This run uses the IHP SG13G2 PDK with a modified .lib file. The gates' delay, capacitance and power values were changed, so the results differ from those of the original IHP SG13G2. The other PDK files (.lef, .gds, wire RC) are unchanged.

**src/rtl/pc_fetch_unit.sv**
```systemverilog
// pc_fetch_unit: owns the program counter and the IF/ID pipeline register.
// Issues single-outstanding fetches on a req/ack instruction bus, buffers one
// extra response in a skid entry when decode stalls, and redirects on jump
// while discarding any fetch already in flight.
module pc_fetch_unit #(
   parameter logic [31:0] RESET_ADDR = 32'h0000_0000,
   parameter logic [31:0] NOP_INST   = 32'h0000_0013
) (
   input  logic        clk,
   input  logic        rst_n,
   input  logic        jump_flag_in,
   input  logic [31:0] jump_addr_in,
   input  logic        hold_flag_in,
   input  logic        id_stall_in,
   output logic        ibus_req_out,
   output logic [31:0] ibus_addr_out,
   input  logic        ibus_ack_in,
   input  logic [31:0] ibus_rdata_in,
   output logic        id_valid_out,
   output logic [31:0] id_pc_out,
   output logic [31:0] id_inst_out,
   output logic [31:0] pc_out
);

   typedef enum logic [1:0] {
      BOOT  = 2'd0,
      FETCH = 2'd1,
      FULL  = 2'd2,
      DRAIN = 2'd3
   } state_t;

   state_t      state_q, state_d;
   logic [31:0] pc_q, pc_d;
   logic [31:0] reqAddr_q, reqAddr_d;
   logic        idValid_q, idValid_d;
   logic [31:0] idPc_q, idPc_d;
   logic [31:0] idInst_q, idInst_d;
   logic        skidValid_q, skidValid_d;
   logic [31:0] skidPc_q, skidPc_d;
   logic [31:0] skidInst_q, skidInst_d;

   logic        reqActive;
   logic        ackSeen;
   logic        consume;
   logic [31:0] pcInc;
   logic [31:0] jumpTarget;

   // A request is outstanding in FETCH and DRAIN; an ack outside them is noise.
   always_comb begin
      reqActive  = (state_q == FETCH) || (state_q == DRAIN);
      ackSeen    = ibus_ack_in && reqActive;
      consume    = idValid_q && !id_stall_in;
      pcInc      = pc_q + 32'd4;
      jumpTarget = {jump_addr_in[31:2], 2'b00};
   end

   // Next-state logic: jump beats hold, hold beats the stall/consume handshake.
   always_comb begin
      state_d     = state_q;
      pc_d        = pc_q;
      reqAddr_d   = reqAddr_q;
      idValid_d   = idValid_q;
      idPc_d      = idPc_q;
      idInst_d    = idInst_q;
      skidValid_d = skidValid_q;
      skidPc_d    = skidPc_q;
      skidInst_d  = skidInst_q;

      if (jump_flag_in) begin
         pc_d        = jumpTarget;
         idValid_d   = 1'b0;
         idPc_d      = 32'd0;
         idInst_d    = NOP_INST;
         skidValid_d = 1'b0;
         skidPc_d    = 32'd0;
         skidInst_d  = NOP_INST;
         case (state_q)
            FETCH, DRAIN: begin
               if (ackSeen) begin
                  state_d   = FETCH;
                  reqAddr_d = jumpTarget;
               end else begin
                  state_d   = DRAIN;
               end
            end
            default: begin
               state_d   = FETCH;
               reqAddr_d = jumpTarget;
            end
         endcase
      end else begin
         if (hold_flag_in) begin
            idValid_d   = 1'b0;
            idPc_d      = 32'd0;
            idInst_d    = NOP_INST;
            skidValid_d = 1'b0;
            skidPc_d    = 32'd0;
            skidInst_d  = NOP_INST;
         end else if (consume) begin
            idValid_d   = 1'b0;
            idPc_d      = 32'd0;
            idInst_d    = NOP_INST;
         end

         case (state_q)
            BOOT: begin
               state_d   = FETCH;
               reqAddr_d = pc_q;
            end
            FETCH: begin
               if (ackSeen) begin
                  pc_d = pcInc;
                  if (hold_flag_in) begin
                     reqAddr_d = pcInc;
                  end else if (!idValid_q || consume) begin
                     idValid_d = 1'b1;
                     idPc_d    = reqAddr_q;
                     idInst_d  = ibus_rdata_in;
                     reqAddr_d = pcInc;
                  end else begin
                     skidValid_d = 1'b1;
                     skidPc_d    = reqAddr_q;
                     skidInst_d  = ibus_rdata_in;
                     state_d     = FULL;
                  end
               end
            end
            FULL: begin
               if (hold_flag_in) begin
                  state_d   = FETCH;
                  reqAddr_d = pc_q;
               end else if (consume) begin
                  idValid_d   = skidValid_q;
                  idPc_d      = skidPc_q;
                  idInst_d    = skidInst_q;
                  skidValid_d = 1'b0;
                  skidPc_d    = 32'd0;
                  skidInst_d  = NOP_INST;
                  state_d     = FETCH;
                  reqAddr_d   = pc_q;
               end
            end
            DRAIN: begin
               if (ackSeen) begin
                  state_d   = FETCH;
                  reqAddr_d = pc_q;
               end
            end
            default: begin
               state_d = BOOT;
            end
         endcase
      end
   end

   // State, PC, request address, IF/ID and skid registers with async reset.
   always_ff @(posedge clk or negedge rst_n) begin
      if (!rst_n) begin
         state_q     <= BOOT;
         pc_q        <= RESET_ADDR;
         reqAddr_q   <= 32'd0;
         idValid_q   <= 1'b0;
         idPc_q      <= 32'd0;
         idInst_q    <= NOP_INST;
         skidValid_q <= 1'b0;
         skidPc_q    <= 32'd0;
         skidInst_q  <= NOP_INST;
      end else begin
         state_q     <= state_d;
         pc_q        <= pc_d;
         reqAddr_q   <= reqAddr_d;
         idValid_q   <= idValid_d;
         idPc_q      <= idPc_d;
         idInst_q    <= idInst_d;
         skidValid_q <= skidValid_d;
         skidPc_q    <= skidPc_d;
         skidInst_q  <= skidInst_d;
      end
   end

   // All outputs come straight from registers so they are glitch-free.
   always_comb begin
      ibus_req_out  = reqActive;
      ibus_addr_out = reqAddr_q;
      id_valid_out  = idValid_q;
      id_pc_out     = idPc_q;
      id_inst_out   = idInst_q;
      pc_out        = pc_q;
   end

endmodule
```
**config.mk**
```make
export PLATFORM = ihp-sg13g2
export DESIGN_NAME = pc_fetch_unit
export DESIGN_NICKNAME = d
export VERILOG_FILES = /design/src/rtl/pc_fetch_unit.sv
export SDC_FILE = /design/constraint.sdc
export NUM_CORES = 1
export LEC_CHECK = 0
export BUFFER_PORTS_ARGS = -buffer_cell sg13g2_buf_2
export CORE_UTILIZATION = 60
export DETAILED_ROUTE_END_ITERATION = 10
export GPL_ROUTABILITY_DRIVEN = 1
export LIB_FILES = /design/modified/sg13g2_stdcell_typ_1p20V_25C.lib
export PLACE_DENSITY = 0.83
export SETUP_SLACK_MARGIN = 0.4
export SLEW_MARGIN = 10
export SYNTH_ARGS = -nofsm -noshare
export SYNTH_HDL_FRONTEND = slang
export SYNTH_SLANG_ARGS = --single-unit
```
**constraint.sdc**
```tcl
create_clock -name clk -period 3.54 [get_ports clk]
set_clock_uncertainty 0.1 [all_clocks]
set_input_delay 0.885 -clock clk [delete_from_list [all_inputs] [get_ports clk]]
set_output_delay 0.885 -clock clk [all_outputs]
set_load 0.02 [all_outputs]
```
**ihp-sg13g2_excerpts/config.mk**
```make
# Some lines of ihp-sg13g2/config.mk
# The design's config.mk overrides what is set with ?=.
export DONT_USE_CELLS += \
sg13g2_lgcp_1 \
sg13g2_sighold \
sg13g2_slgcp_1 \
sg13g2_dfrbp_2
export IO_PLACER_V ?= Metal2
export IO_PLACER_H ?= Metal3
export CORE_MARGIN ?= 17.5
export PLACE_DENSITY ?= 0.65
export MIN_ROUTING_LAYER    ?= Metal2
export MAX_ROUTING_LAYER    ?= Metal5
```
**ihp-sg13g2_excerpts/tech.lef**
```lef
# Some lines of ihp-sg13g2/lef/sg13g2_tech.lef
LAYER Metal1
  TYPE ROUTING ;
  DIRECTION HORIZONTAL ;
  PITCH 0.42 ;
  WIDTH 0.16 ;
END Metal1
LAYER Metal2
  TYPE ROUTING ;
  DIRECTION VERTICAL ;
  PITCH 0.48 ;
  WIDTH 0.20 ;
END Metal2
LAYER Metal3
  TYPE ROUTING ;
  DIRECTION HORIZONTAL ;
  PITCH 0.42 ;
  WIDTH 0.20 ;
END Metal3
LAYER Metal4
  TYPE ROUTING ;
  DIRECTION VERTICAL ;
  PITCH 0.48 ;
  WIDTH 0.20 ;
END Metal4
LAYER Metal5
  TYPE ROUTING ;
  DIRECTION HORIZONTAL ;
  PITCH 0.42 ;
  WIDTH 0.20 ;
END Metal5
# Some lines of ihp-sg13g2/lef/sg13g2_stdcell.lef
SITE CoreSite
  CLASS CORE ;
  SIZE 0.48 BY 3.78 ;
END CoreSite
```
**ihp-sg13g2_excerpts/setRC.tcl**
```tcl
# Some lines of ihp-sg13g2/setRC.tcl
# kohm/um and pF/um, for estimates until the routed wires are extracted.
set_layer_rc -layer Metal2 -resistance 2.53519E-03 -capacitance 1.69121E-04
set_layer_rc -layer Metal3 -resistance 1.54329E-03 -capacitance 1.82832E-04
set_layer_rc -layer Metal4 -resistance 6.31424E-04 -capacitance 1.66454E-04
set_layer_rc -layer Metal5 -resistance 6.84051E-04 -capacitance 8.57431E-05
set_wire_rc -signal -resistance 2.07259E-03 -capacitance 1.73072E-04
set_wire_rc -clock -resistance 2.48603E-03 -capacitance 1.44812E-04
```
**ihp-sg13g2_excerpts/modified/cells.lib**
```liberty
/* modified .lib (not the original values) */
/* Excerpt of the modified library that the flow read. Cells: for some kinds of gate, the type with
   the most total area after synthesis of run 1. Some cells of the worst setup path after layout of
   run 1 are included. Delay tables are given for some arcs of that path, cut to the rows and
   columns near its slews and loads. Where several tables fit an arc's edges, the slowest sets its
   delay; tables that set no delay on this path are left out. Further tables are examples, with
   their first few index points only. Other cells, attributes and tables are omitted. */
/* /design/modified/sg13g2_stdcell_typ_1p20V_25C.lib (modified) */
library (sg13g2_stdcell_typ_1p20V_25C) {
  delay_model : table_lookup;
  capacitive_load_unit (1,pf);
  leakage_power_unit : "1pW";
  time_unit : "1ns";
  voltage_unit : "1V";
  nom_voltage : 1.2;
  power_lut_template (POWER_7x7ds1) {
    variable_1 : input_transition_time;
    variable_2 : total_output_net_capacitance;
  }
  lu_table_template (TIMING_DELAY_7x7ds1) {
    variable_1 : input_net_transition;
    variable_2 : total_output_net_capacitance;
  }
  power_lut_template (passive_POWER_7x1ds1) {
    variable_1 : input_transition_time;
  }
  cell (sg13g2_a21o_1) {
    area : 12.7008;
    cell_leakage_power : 259.605;
    pin (X) {
      direction : "output";
      function : "((A1*A2)+B1)";
      timing () {
        related_pin : "A1";
        timing_sense : positive_unate;
        timing_type : combinational;
        cell_rise (TIMING_DELAY_7x7ds1) {
          index_1 ("0.0186, 0.0966, 0.174");
          index_2 ("0.001, 0.0234, 0.039");
          values ( \
            "0.12923, 0.242336, 0.312757", \
            "0.186629, 0.299934, 0.370322", \
            "0.227307, 0.34241, 0.412851" \
          );
        }
      }
    }
    pin (A1) {
      direction : "input";
      capacitance : 0.00288063;
    }
    pin (A2) {
      direction : "input";
      capacitance : 0.00297578;
    }
    pin (B1) {
      direction : "input";
      capacitance : 0.00278953;
    }
  }
  cell (sg13g2_and2_1) {
    area : 9.072;
    cell_leakage_power : 185.774;
    pin (X) {
      direction : "output";
      function : "(A*B)";
      timing () {
        related_pin : "A";
        timing_sense : positive_unate;
        timing_type : combinational;
        cell_rise (TIMING_DELAY_7x7ds1) {
          index_1 ("0.0186, 0.0966");
          index_2 ("0.001, 0.0234, 0.039");
          values ( \
            "0.11138, 0.226938, 0.300359", \
            "0.165458, 0.282652, 0.355945" \
          );
        }
      }
    }
    pin (A) {
      direction : "input";
      capacitance : 0.00340703;
    }
    pin (B) {
      direction : "input";
      capacitance : 0.0033984;
    }
  }
  cell (sg13g2_buf_1) {
    area : 7.2576;
    cell_leakage_power : 207.396;
    pin (X) {
      direction : "output";
      function : "A";
      timing () {
        related_pin : "A";
        timing_sense : positive_unate;
        timing_type : combinational;
        cell_rise (TIMING_DELAY_7x7ds1) {
          index_1 ("0.174, 0.3294");
          index_2 ("0.039, 0.0648");
          values ( \
            "0.229347, 0.306319", \
            "0.263419, 0.340043" \
          );
        }
      }
    }
    pin (A) {
      direction : "input";
      capacitance : 0.00221812;
    }
  }
  cell (sg13g2_buf_2) {
    area : 9.072;
    pin (X) {
      direction : "output";
      function : "A";
      timing () {
        related_pin : "A";
        timing_sense : positive_unate;
        timing_type : combinational;
        cell_fall (TIMING_DELAY_7x7ds1) {
          index_1 ("0.0186, 0.0966");
          index_2 ("0.001, 0.0468, 0.078");
          values ( \
            "0.065321, 0.131148, 0.168745", \
            "0.104142, 0.171359, 0.209048" \
          );
        }
      }
    }
    pin (A) {
      direction : "input";
      capacitance : 0.00256687;
    }
  }
  cell (sg13g2_dfrbpq_1) {
    area : 48.9888;
    cell_leakage_power : 857.667;
    pin (Q) {
      direction : "output";
      function : "IQ";
      timing () {
        related_pin : "CLK";
        timing_sense : non_unate;
        timing_type : rising_edge;
        cell_rise (TIMING_DELAY_7x7ds1) {
          index_1 ("0.0186, 0.0966, 0.174");
          index_2 ("0.001, 0.0234, 0.039");
          values ( \
            "0.175069, 0.248143, 0.296657", \
            "0.217149, 0.290866, 0.33951", \
            "0.245898, 0.31948, 0.368112" \
          );
        }
      }
    }
    pin (CLK) {
      direction : "input";
      capacitance : 0.00315744;
      internal_power () {
        rise_power (passive_POWER_7x1ds1) {
          index_1 ("0.0186, 0.0966, 0.174");
          values ( \
            "0.0146922, 0.0141785, 0.0142136" \
          );
        }
      }
    }
    pin (D) {
      direction : "input";
      capacitance : 0.00161837;
    }
    pin (RESET_B) {
      direction : "input";
      capacitance : 0.00579879;
    }
    ff (IQ,IQN) {
      clear : "RESET_B'";
      clocked_on : "CLK";
      next_state : "D";
    }
  }
  cell (sg13g2_inv_1) {
    area : 5.4432;
    cell_leakage_power : 57.9629;
    pin (Y) {
      direction : "output";
      function : "!(A)";
      timing () {
        related_pin : "A";
        timing_sense : negative_unate;
        timing_type : combinational;
        cell_rise (TIMING_DELAY_7x7ds1) {
          index_1 ("0.0186, 0.0966, 0.174");
          index_2 ("0.001, 0.0234, 0.039");
          values ( \
            "0.0252946, 0.104423, 0.157609", \
            "0.0489951, 0.156676, 0.211981", \
            "0.0608349, 0.198067, 0.259822" \
          );
        }
      }
    }
    pin (A) {
      direction : "input";
      capacitance : 0.00387106;
    }
  }
  cell (sg13g2_mux2_1) {
    area : 18.144;
    cell_leakage_power : 256.193;
    pin (X) {
      direction : "output";
      function : "(!S*A0)+(S*A1)";
      timing () {
        related_pin : "A0";
        timing_sense : positive_unate;
        timing_type : combinational;
        cell_rise (TIMING_DELAY_7x7ds1) {
          index_1 ("0.0186, 0.0966");
          index_2 ("0.001, 0.0234, 0.039");
          values ( \
            "0.0762072, 0.144328, 0.187146", \
            "0.110464, 0.178905, 0.221816" \
          );
        }
      }
    }
    pin (A0) {
      direction : "input";
      capacitance : 0.00408741;
    }
    pin (A1) {
      direction : "input";
      capacitance : 0.00424038;
    }
    pin (S) {
      direction : "input";
      capacitance : 0.00742396;
    }
  }
  cell (sg13g2_nand2_1) {
    area : 7.2576;
    cell_leakage_power : 70.6837;
    pin (Y) {
      direction : "output";
      function : "!(A*B)";
      timing () {
        related_pin : "B";
        timing_sense : negative_unate;
        timing_type : combinational;
        cell_fall (TIMING_DELAY_7x7ds1) {
          index_1 ("0.0966, 0.174, 0.3294, 0.6408");
          index_2 ("0.001, 0.0234");
          values ( \
            "0.0686486, 0.189819", \
            "0.0850669, 0.225813", \
            "0.106183, 0.284724", \
            "0.134234, 0.376389" \
          );
        }
      }
      internal_power () {
        related_pin : "B";
        rise_power (POWER_7x7ds1) {
          index_1 ("0.0186, 0.0966, 0.174");
          index_2 ("0.001, 0.0234, 0.039");
          values ( \
            "0.00278132, 0.00299168, 0.00295649", \
            "0.0025638, 0.00279759, 0.002805", \
            "0.00272968, 0.00270966, 0.00276257" \
          );
        }
      }
    }
    pin (A) {
      direction : "input";
      capacitance : 0.00337654;
    }
    pin (B) {
      direction : "input";
      capacitance : 0.0034844;
    }
  }
  cell (sg13g2_nand2b_2) {
    area : 14.5152;
    pin (Y) {
      direction : "output";
      function : "!(!A_N*B)";
      timing () {
        related_pin : "A_N";
        timing_sense : positive_unate;
        timing_type : combinational;
        cell_fall (TIMING_DELAY_7x7ds1) {
          index_1 ("0.0966, 0.174");
          index_2 ("0.001, 0.0468");
          values ( \
            "0.140745, 0.260626", \
            "0.17082, 0.292176" \
          );
        }
      }
    }
    pin (A_N) {
      direction : "input";
      capacitance : 0.00257363;
    }
    pin (B) {
      direction : "input";
      capacitance : 0.00657032;
    }
  }
  cell (sg13g2_nor2_1) {
    area : 7.2576;
    cell_leakage_power : 73.8019;
    pin (Y) {
      direction : "output";
      function : "!(A+B)";
    }
    pin (A) {
      direction : "input";
      capacitance : 0.0040441;
    }
    pin (B) {
      direction : "input";
      capacitance : 0.00388235;
    }
  }
  cell (sg13g2_nor3_2) {
    area : 16.3296;
    pin (Y) {
      direction : "output";
      function : "!(A+B+C)";
      timing () {
        related_pin : "B";
        timing_sense : negative_unate;
        timing_type : combinational;
        cell_rise (TIMING_DELAY_7x7ds1) {
          index_1 ("0.0966, 0.174, 0.3294");
          index_2 ("0.001, 0.0468");
          values ( \
            "0.0883512, 0.295503", \
            "0.102767, 0.321428", \
            "0.120599, 0.370929" \
          );
        }
      }
    }
    pin (A) {
      direction : "input";
      capacitance : 0.00766039;
    }
    pin (B) {
      direction : "input";
      capacitance : 0.00764989;
    }
    pin (C) {
      direction : "input";
      capacitance : 0.00741056;
    }
  }
  cell (sg13g2_o21ai_1) {
    area : 9.072;
    cell_leakage_power : 191.226;
    pin (Y) {
      direction : "output";
      function : "!((A1+A2)*B1)";
      timing () {
        related_pin : "B1";
        timing_sense : negative_unate;
        timing_type : combinational;
        when : "(!A1 * A2)";
        cell_rise (TIMING_DELAY_7x7ds1) {
          index_1 ("0.0186, 0.0966, 0.174");
          index_2 ("0.001, 0.0234");
          values ( \
            "0.039317, 0.155795", \
            "0.074988, 0.220884", \
            "0.0937685, 0.275175" \
          );
        }
      }
      internal_power () {
        related_pin : "B1";
        rise_power (POWER_7x7ds1) {
          index_1 ("0.0186, 0.0966");
          index_2 ("0.001, 0.0234");
          values ( \
            "0.00222672, 0.00290197", \
            "0.00202507, 0.00259164" \
          );
        }
      }
    }
    pin (A1) {
      direction : "input";
      capacitance : 0.00370871;
    }
    pin (A2) {
      direction : "input";
      capacitance : 0.00367466;
    }
    pin (B1) {
      direction : "input";
      capacitance : 0.00353059;
    }
  }
  cell (sg13g2_or2_1) {
    area : 9.072;
    cell_leakage_power : 114.895;
    pin (X) {
      direction : "output";
      function : "(A+B)";
      timing () {
        related_pin : "A";
        timing_sense : positive_unate;
        timing_type : combinational;
        cell_rise (TIMING_DELAY_7x7ds1) {
          index_1 ("0.0186, 0.0966, 0.174");
          index_2 ("0.001, 0.0234, 0.039");
          values ( \
            "0.069331, 0.150479, 0.203902", \
            "0.115042, 0.196834, 0.250322", \
            "0.144521, 0.227383, 0.28082" \
          );
        }
      }
    }
    pin (A) {
      direction : "input";
      capacitance : 0.00333281;
    }
    pin (B) {
      direction : "input";
      capacitance : 0.00310111;
    }
  }
  cell (sg13g2_tielo) {
    area : 7.2576;
    cell_leakage_power : 54.3771;
    pin (L_LO) {
      direction : "output";
      function : "0";
    }
  }
  cell (sg13g2_xnor2_1) {
    area : 14.5152;
    cell_leakage_power : 340.842;
    pin (Y) {
      direction : "output";
      function : "!(A^B)";
      timing () {
        related_pin : "A";
        timing_sense : non_unate;
        timing_type : combinational;
        cell_rise (TIMING_DELAY_7x7ds1) {
          index_1 ("0.0186, 0.0966, 0.174");
          index_2 ("0.001, 0.0234");
          values ( \
            "0.0571159, 0.195736", \
            "0.0860347, 0.229512", \
            "0.104, 0.258685" \
          );
        }
      }
    }
    pin (A) {
      direction : "input";
      capacitance : 0.00556557;
    }
    pin (B) {
      direction : "input";
      capacitance : 0.00503743;
    }
  }
}
```
# results with the modified .lib
======== Cells and area after synthesis of run 1, for the excerpt's cell types ========
instances and area
  cell type         number  area of all instances (µm²)
  dfrbpq_1          193     9,454.8
  o21ai_1           160     1,451.5
  nand2_1           148     1,074.1
  a21o_1            66      838.3
  mux2_1            27      489.9
  buf_1             65      471.7
  buf_2             51      462.7
  xnor2_1           30      435.5
  nor2_1            50      362.9
  and2_1            18      163.3
  inv_1             23      125.2
  nor3_2            4       65.3
  or2_1             6       54.4
  nand2b_2          1       14.5
  tielo             1       7.3
  other types (20)  427     4,577.0
  total             1,270   20,048.4

======== Slew, load and delay along the final worst setup path of run 1 ========
With extracted wires. A load is pins plus wire; the timer also models wire resistance, so a delay can differ from the table's value at that load.
start of the path
  path type ............................... input to register
  arrival at the input port ............... 0.8850 ns
arc by arc
  cell type  timing arc  edge in and out  wire delay to the input (ns)  input slew (ns)  fanout  load (pF)  arc delay (ns)
  buf_2      A->X        fall->fall       0.0000                        0.0001           2       0.0255     0.0907
  buf_1      A->X        fall->fall       0.0009                        0.0540           8       0.0388     0.1685
  buf_1      A->X        fall->fall       0.0002                        0.1340           8       0.0481     0.2212
  nand2b_2   A_N->Y      fall->fall       0.0004                        0.1647           4       0.0252     0.2312
  nor3_2     B->Y        fall->rise       0.0002                        0.1288           6       0.0394     0.2717
  buf_1      A->X        rise->rise       0.0002                        0.3070           8       0.0391     0.2583
  buf_1      A->X        rise->rise       0.0011                        0.1770           8       0.0510     0.2651
  nand2_1    B->Y        rise->fall       0.0013                        0.2274           1       0.0051     0.1203
  o21ai_1    B1->Y       fall->rise       0.0000                        0.0735           1       0.0060     0.0951
end of the path
  arrival time ............................ 2.6116 ns
  required time ........................... 3.6659 ns
  slack ................................... 1.0543 ns

# results with the modified .lib
==> flow_summary.ini, run 1 <==
[synthesis]
ys_types = 35
synth_compound_area_frac = 0.1692
synth_most_common_cell = dfrbpq_1
synth_comb_area_leader = simple AND/OR/NAND/NOR gates
yosys.area_share.simple = 0.2276
ys_warn_count = 1
yosysTopAreaCellShare = 0.4716
yosys-top-cells-count = dfrbpq_1 (193), o21ai_1 (160), nand2_1 (148)
synth_xor_xnor_area_share = 0.03403
postSynthCellCount = 1270
synth_mux_area_frac = 0.02444
syn_area_um2 = 20050
yosysSeqAreaShare = 0.4716
ys_ff_latch = 193
avgSynthCellArea_um2 = 15.79
synth_top_area_cell = dfrbpq_1
synth_area_leaders = dfrbpq_1 (47%), o21ai_1 (7.2%), nand2_1 (5.4%)
ys.flop_type = dfrbpq_1

[place]
hpwl_mm = 36.71
gp_congestion = 0.5489
port_buffers = 195

[clock_tree]
htreeDepth = 5
cts_hold_buf = 0
cts_root_buf = buf_8
clock_sinks = 193
clk_latency_ns = 0.40
clock_path_buffers = 3
clkSlewWorstSetupHoldPaths_ns = 0.03
cts_setup_buffers = 0
ctsResizeCount = 0
cts_tree = built
cts_buffers = 49

[sta]
worst_pin_slew_ns = 0.5847
drv_fanout = 1
setup-tns-final_ns = 0
fmax_mhz = 402.3
final-max-slew-violation-count = 0
rsz0062_at_grt = false
setup-violations-final = 0
timing.final.crit_share = 0.7022
period_needed_ns = 2.486
final-hold-violation-count = 0
slew_headroom = 0.7668

[power_and_ir_drop]
cellPowerDensity_nw_per_um2 = 305.8
p_leak_uw = 0.8756
ir_worst_vdd_v = 0.007558
total_power_uw = 7155

[global_routing]
metal3_usage = 0.2015
grt_usage = 0.1294
grt_use_metal4 = 0.005832
busiest_layer = Metal2
antenna_found_initial = 0
grt_pass1_wl_mm = 72.18
grt_max_degree = 17
grt_pass1_vias = 10252
use_metal2 = 0.3240
gr-total-overflow = 0

[detailed_routing]
vias = 10438
wl_per_cell_um = 30.09
drtPass1Iterations = 5
ant_nets = 0
avgViaCountPerCell = 6.678
wl_mm = 47.03
drt_iter0_markers = 727
drcViolationCount = 0

[floorplanning]
dieWidth_um = 217.8
start_util = 0.6187
tap-cell-count = 0
io-pin-count = 200
core_area_um2 = 32410
die_h_um = 217.8
dieArea_um2 = 47440
num_rows = 47

[layout]
drive_gt1_frac = 0.1715
multiInputGateArea_um2 = 9128
nNetsFinal = 1634
regArea_um2 = 9455
n_fill_cell = 1464
postLayoutCoreUtil = 0.7222
syn2layout_area_growth_pct = 16.72
diodes = 0

[min_path]
hp-class = flop to flop
hp-start = id_inst_out[31]
hold-path-endpoint = id_inst_out[31]
whs_path_depth = 2

[critical_path]
rr_worst_depth = 6
crit_arrival_ns = 2.61
crit_fanout = 8
startpoint_type = input port
cp-startpoint = hold_flag_in
rr_endpoint = ibus_addr_out[18]
crit_type = input port to flop
required_ns = 3.67
end_kind = flop
r2r_slack_ns = 1.23
r2r_start = pc_out[5]

[outcome]
status = finished, violations left
violations = max-fanout violations

[run]
cap_violations = 0
cells by family (layout without fill, tap and decap cells):
kind of cell              Yosys count  after routing
and+or+nand+nor                   504            504
AOI/OAI and AO/OA                 336            336
DFF                               193            193
buffers and inverters             162            454
xor gates and xnor gates           47             47
muxes                              27             27
other                               1              2
through the flow:
step	hold WS, ns	setup WS, ns	cell area [um^2]	std cells
floorplan	0.2526	1.326	20060	1271
global placement	0.2689	0.7002	21880	1513
detailed placement	0.2751	0.6156	21880	1513
CTS	0.2884	1.044	23400	1563
global route	0.3059	0.8810	23400	1563
finish	0.2860	1.054	23400	1563
routing by layer:
metal | routed length (um) | vias up
Metal5 | 48 | -
Metal4 | 2717 | 13
Metal3 | 21040 | 455
Metal2 | 23220 | 4857
Metal1 | - | 5113
flip-flops by register name, summed over array words and instances (netlist names):
register       cells
skidInst_q        32
skidValid_q        1
id_inst_out       32
ibus_addr_out     31
skidPc_q          32
state_q            2
id_valid_out       1
id_pc_out         32
pc_out            30
critical path, stage by stage:
cell	delay, ns
buf_2	0.09
buf_1	0.17
buf_1	0.22
nand2b_2	0.23
nor3_2	0.27
buf_1	0.26
buf_1	0.27
nand2_1	0.12
o21ai_1	0.10
cells in the final DEF, fill, tap and decap left out, types with 2 or more instances in the layout:
cell type  synthesis  final
buf_2             51    209
buf_1             65    170
nand4_1           13     13
xor2_1            17     17
o21ai_1          160    160
buf_16             0     16
xnor2_1           30     30
mux2_1            27     27
a21oi_1           78     78
and4_1             5      5
a21o_1            66     66
buf_8              8     34
or3_1              3      3
a221oi_1          13     13
nor3_2             4      4
nor3_1            22     22
nor2b_1           10     10
nor4_1            13     13
nand2b_1          67     67
inv_1             23     23
nor2_1            50     50
dfrbpq_1         193    193
nand3b_1          57     57
nand2_1          148    148
and2_1            18     18
a22oi_1           19     19
or4_1              3      3
tielo              1      2
nand3_1           81     81
or2_1              6      6
how the worst max path moves through the flow:
stage                              to  cells past startpoint
floorplan           ibus_addr_out[20]                     10
global placement         id_pc_out[3]                      9
detailed placement     skidInst_q[25]                      7
CTS                      skidPc_q[18]                      7
global route           skidInst_q[25]                      7
finish                    skidPc_q[7]                      9
area by class of cell:
cell class	count	area share
Clock buffer	50	0.06489
Inverter	24	0.005660
Multi-Input combinational cell	914	0.3901
Sequential cell	193	0.4040
Tie cell	2	0.0006203
Timing Repair Buffer	380	0.1347
power by group:
| part | internal [uW] | switching, uW | total, uW |
|---|---|---|---|
| Combinational | 282 | 370 | 652 |
| Sequential | 4080 | 108 | 4190 |
| Clock | 1610 | 701 | 2310 |
| Total | 5970 | 1180 | 7160 |
Note: power is estimated with default switching activity, not from simulation.
==> run 2: changes to the inputs <==
--- a/config.mk
+++ b/config.mk
@@ -5,12 +5,13 @@
 export SDC_FILE = /design/constraint.sdc
 export NUM_CORES = 1
 export LEC_CHECK = 0
+export ABC_AREA = 1
 export BUFFER_PORTS_ARGS = -buffer_cell sg13g2_buf_2
-export CORE_UTILIZATION = 60
+export CORE_UTILIZATION = 51
 export DETAILED_ROUTE_END_ITERATION = 10
 export GPL_ROUTABILITY_DRIVEN = 1
 export LIB_FILES = /design/modified/sg13g2_stdcell_typ_1p20V_25C.lib
-export PLACE_DENSITY = 0.83
+export PLACE_DENSITY = 0.75
 export SETUP_SLACK_MARGIN = 0.4
 export SLEW_MARGIN = 10
 export SYNTH_ARGS = -nofsm -noshare
==> constraint.sdc (replaced) <==
create_clock -name clk -period 2.1 [get_ports clk]
set_clock_uncertainty 0.1 [all_clocks]
set_input_delay 0.525 -clock clk [delete_from_list [all_inputs] [get_ports clk]]
set_output_delay 0.525 -clock clk [all_outputs]
set_load 0.02 [all_outputs]
# results with the modified .lib
==> flow_summary.ini, run 2 <==
[outcome]
status = finished, violations left
violations = max-fanout violations, negative setup slack

[sta]
setup-tns-final_ns = -20.24
period_needed_ns = 2.888
setup-violations-final = 36
fmax_mhz = 346.3
worst_slack_ns = -0.7880
slew_headroom = 0.8607
finalHoldWorstSlack_ns = 0.2900
final-hold-violation-count = 0
timing.final.crit_share = 1.375
final-max-slew-violation-count = 0
drv_fanout = 1
rsz0062_at_grt = true
worst_pin_slew_ns = 0.3492

[critical_path]
crit_type = flop to flop
critPathMostFrequentCell = buf_1
required_ns = 2.24
cp-startpoint = pc_out[4]
crit_fanout = 2
crit_path_end = pc_out[12]
crit_arrival_ns = 3.03
rr_worst_depth = 27
end_kind = flop
max_stage_delay_ns = 0.22
r2r_slack_ns = -0.79
crit_slowest_cell = dfrbpq_2
startpoint_type = flop
rr_endpoint = pc_out[12]
r2r_start = pc_out[4]

[clock_tree]
cts_tree = built
clk_latency_ns = 0.40
htreeDepth = 5
clock_path_buffers = 3
clock_sinks = 193
cts_root_buf = buf_8
cts_hold_buf = 0
clkSlewWorstSetupHoldPaths_ns = 0.03
cts_buffers = 49

[layout]
regArea_um2 = 9468
nNetsFinal = 1841
fin_cells = 1771
drive_gt1_frac = 0.2812
n_fill_cell = 1466
syn2layout_area_growth_pct = 40.36
final_common_cell = buf_2
final_area_um2 = 25940
diodes = 0
multiInputGateArea_um2 = 7902
most-common-layout-cells = buf_2 (264), o21ai_1 (239), buf_1 (204)

[synthesis]
yosys-top-cells-count = o21ai_1 (239), dfrbpq_1 (193), nand2_1 (191)
ys_types = 23
yosysSeqAreaShare = 0.5117
synth_top_area_cell = dfrbpq_1
synth_most_common_cell = o21ai_1
avgSynthCellArea_um2 = 14.72
ys.flop_type = dfrbpq_1
ys_ff_latch = 193
postSynthCellCount = 1255
synth_area_leaders = dfrbpq_1 (51%), o21ai_1 (12%), nand2_1 (7.5%)
syn_area_um2 = 18480
ys_warn_count = 1
yosysTopAreaCellShare = 0.5117

[floorplanning]
dieArea_um2 = 50780
core_area_um2 = 35210
io-pin-count = 200
die_h_um = 225.4
start_util = 0.5249
num_rows = 49
tap-cell-count = 0
dieWidth_um = 225.4

[detailed_routing]
drcViolationCount = 0
drtPass1Iterations = 5
drt_iter0_markers = 886
wl_mm = 51.06
avgViaCountPerCell = 6.476
vias = 11469
ant_nets = 0
wl_per_cell_um = 28.83

[min_path]
hp-class = input port to flop
whs_path_depth = 3

[global_routing]
grt_pass1_wl_mm = 73.07
grt_max_degree = 17
grt_pass1_vias = 10692
gr-total-overflow = 0
grt_usage = 0.1220
antenna_found_initial = 0

[place]
dp.cells = 1625
gp_congestion = 0.5421
hpwl_mm = 36.22
placed_area_um2 = 21970
dpl_worst_slack_ns = -0.6262
port_buffers = 195

[run]
cap_violations = 0

[power_and_ir_drop]
p_leak_uw = 1.042
cellPowerDensity_nw_per_um2 = 480.2
ir_worst_vdd_v = 0.006381
## run 2: final cells by class
| cell class | count | area share |
|---|---|---|
| Clock buffer | 51 | 0.05883 |
| Inverter | 119 | 0.02777 |
| Multi-Input combinational cell | 844 | 0.3046 |
| Sequential cell | 193 | 0.3650 |
| Tie cell | 2 | 0.0005596 |
| Timing Repair Buffer | 562 | 0.2432 |
## run 2: worst min-delay path by stage
stage,start,to,slack (ns)
6_report,ibus_rdata_in[16],skidInst_q[16],0.29
5_1_grt,ibus_rdata_in[16],skidInst_q[16],0.26
4_1_cts,ibus_rdata_in[16],skidInst_q[16],0.26
3_5_place_dp,skidInst_q[2],skidInst_q[2],0.26
3_3_place_gp,skidInst_q[31],skidInst_q[31],0.26
2_1_floorplan,skidInst_q[2],skidInst_q[2],0.24
## run 2: cells by family after synthesis
| kind of cell | Yosys count | share of synthesized area |
|---|---|---|
| flip-flops | 193 | 0.5117 |
| multiplexers | 1 | 0.0009820 |
| other | 1 | 0.0003928 |
| AO/OA/AOI/OAI | 372 | 0.1948 |
| XOR/XNOR | 27 | 0.02121 |
| AND/OR/NAND/NOR | 444 | 0.1957 |
| buffers and inverters | 217 | 0.07522 |
## run 2: repair_timing
| action | CTS | global route |
|---|---|---|
| setup endpoints to repair | 184 | 172 |
| pin swaps | 11 | 92 |
| gates resized for setup | 62 | 201 |
| setup buffers | 49 | 46 |
## run 2: per-stage QoR
step,power (uW),util
2_1_floorplan,7803,-
3_3_place_gp,8358,0.6242
3_5_place_dp,8386,0.6242
4_1_cts,12280,0.6860
5_1_grt,12730,0.7368
6_report,12460,0.7368
## run 2: layer usage
metal	routed length, um	track usage	share of wire
Metal2	25570	0.3058	0.50
Metal3	21320	0.1880	0.42
Metal4	4129	0.007216	0.081
Metal5	39	0	0.00076
## run 2: power breakdown
group	internal [uW]	total, uW	switching [uW]
Clock	2720	3920	1200
Combinational	613	1470	859
Sequential	6940	7070	124
## run 2: worst max-delay path, delay by kind of cell, from the launching register on
kind / cells / cell delay, ns
buffers and inverters: 19 / 1.45
and+or+nand+nor: 5 / 0.63
AOI/OAI and AO/OA: 2 / 0.24
DFF: 1 / 0.22
xor gates and xnor gates: 1 / 0.12
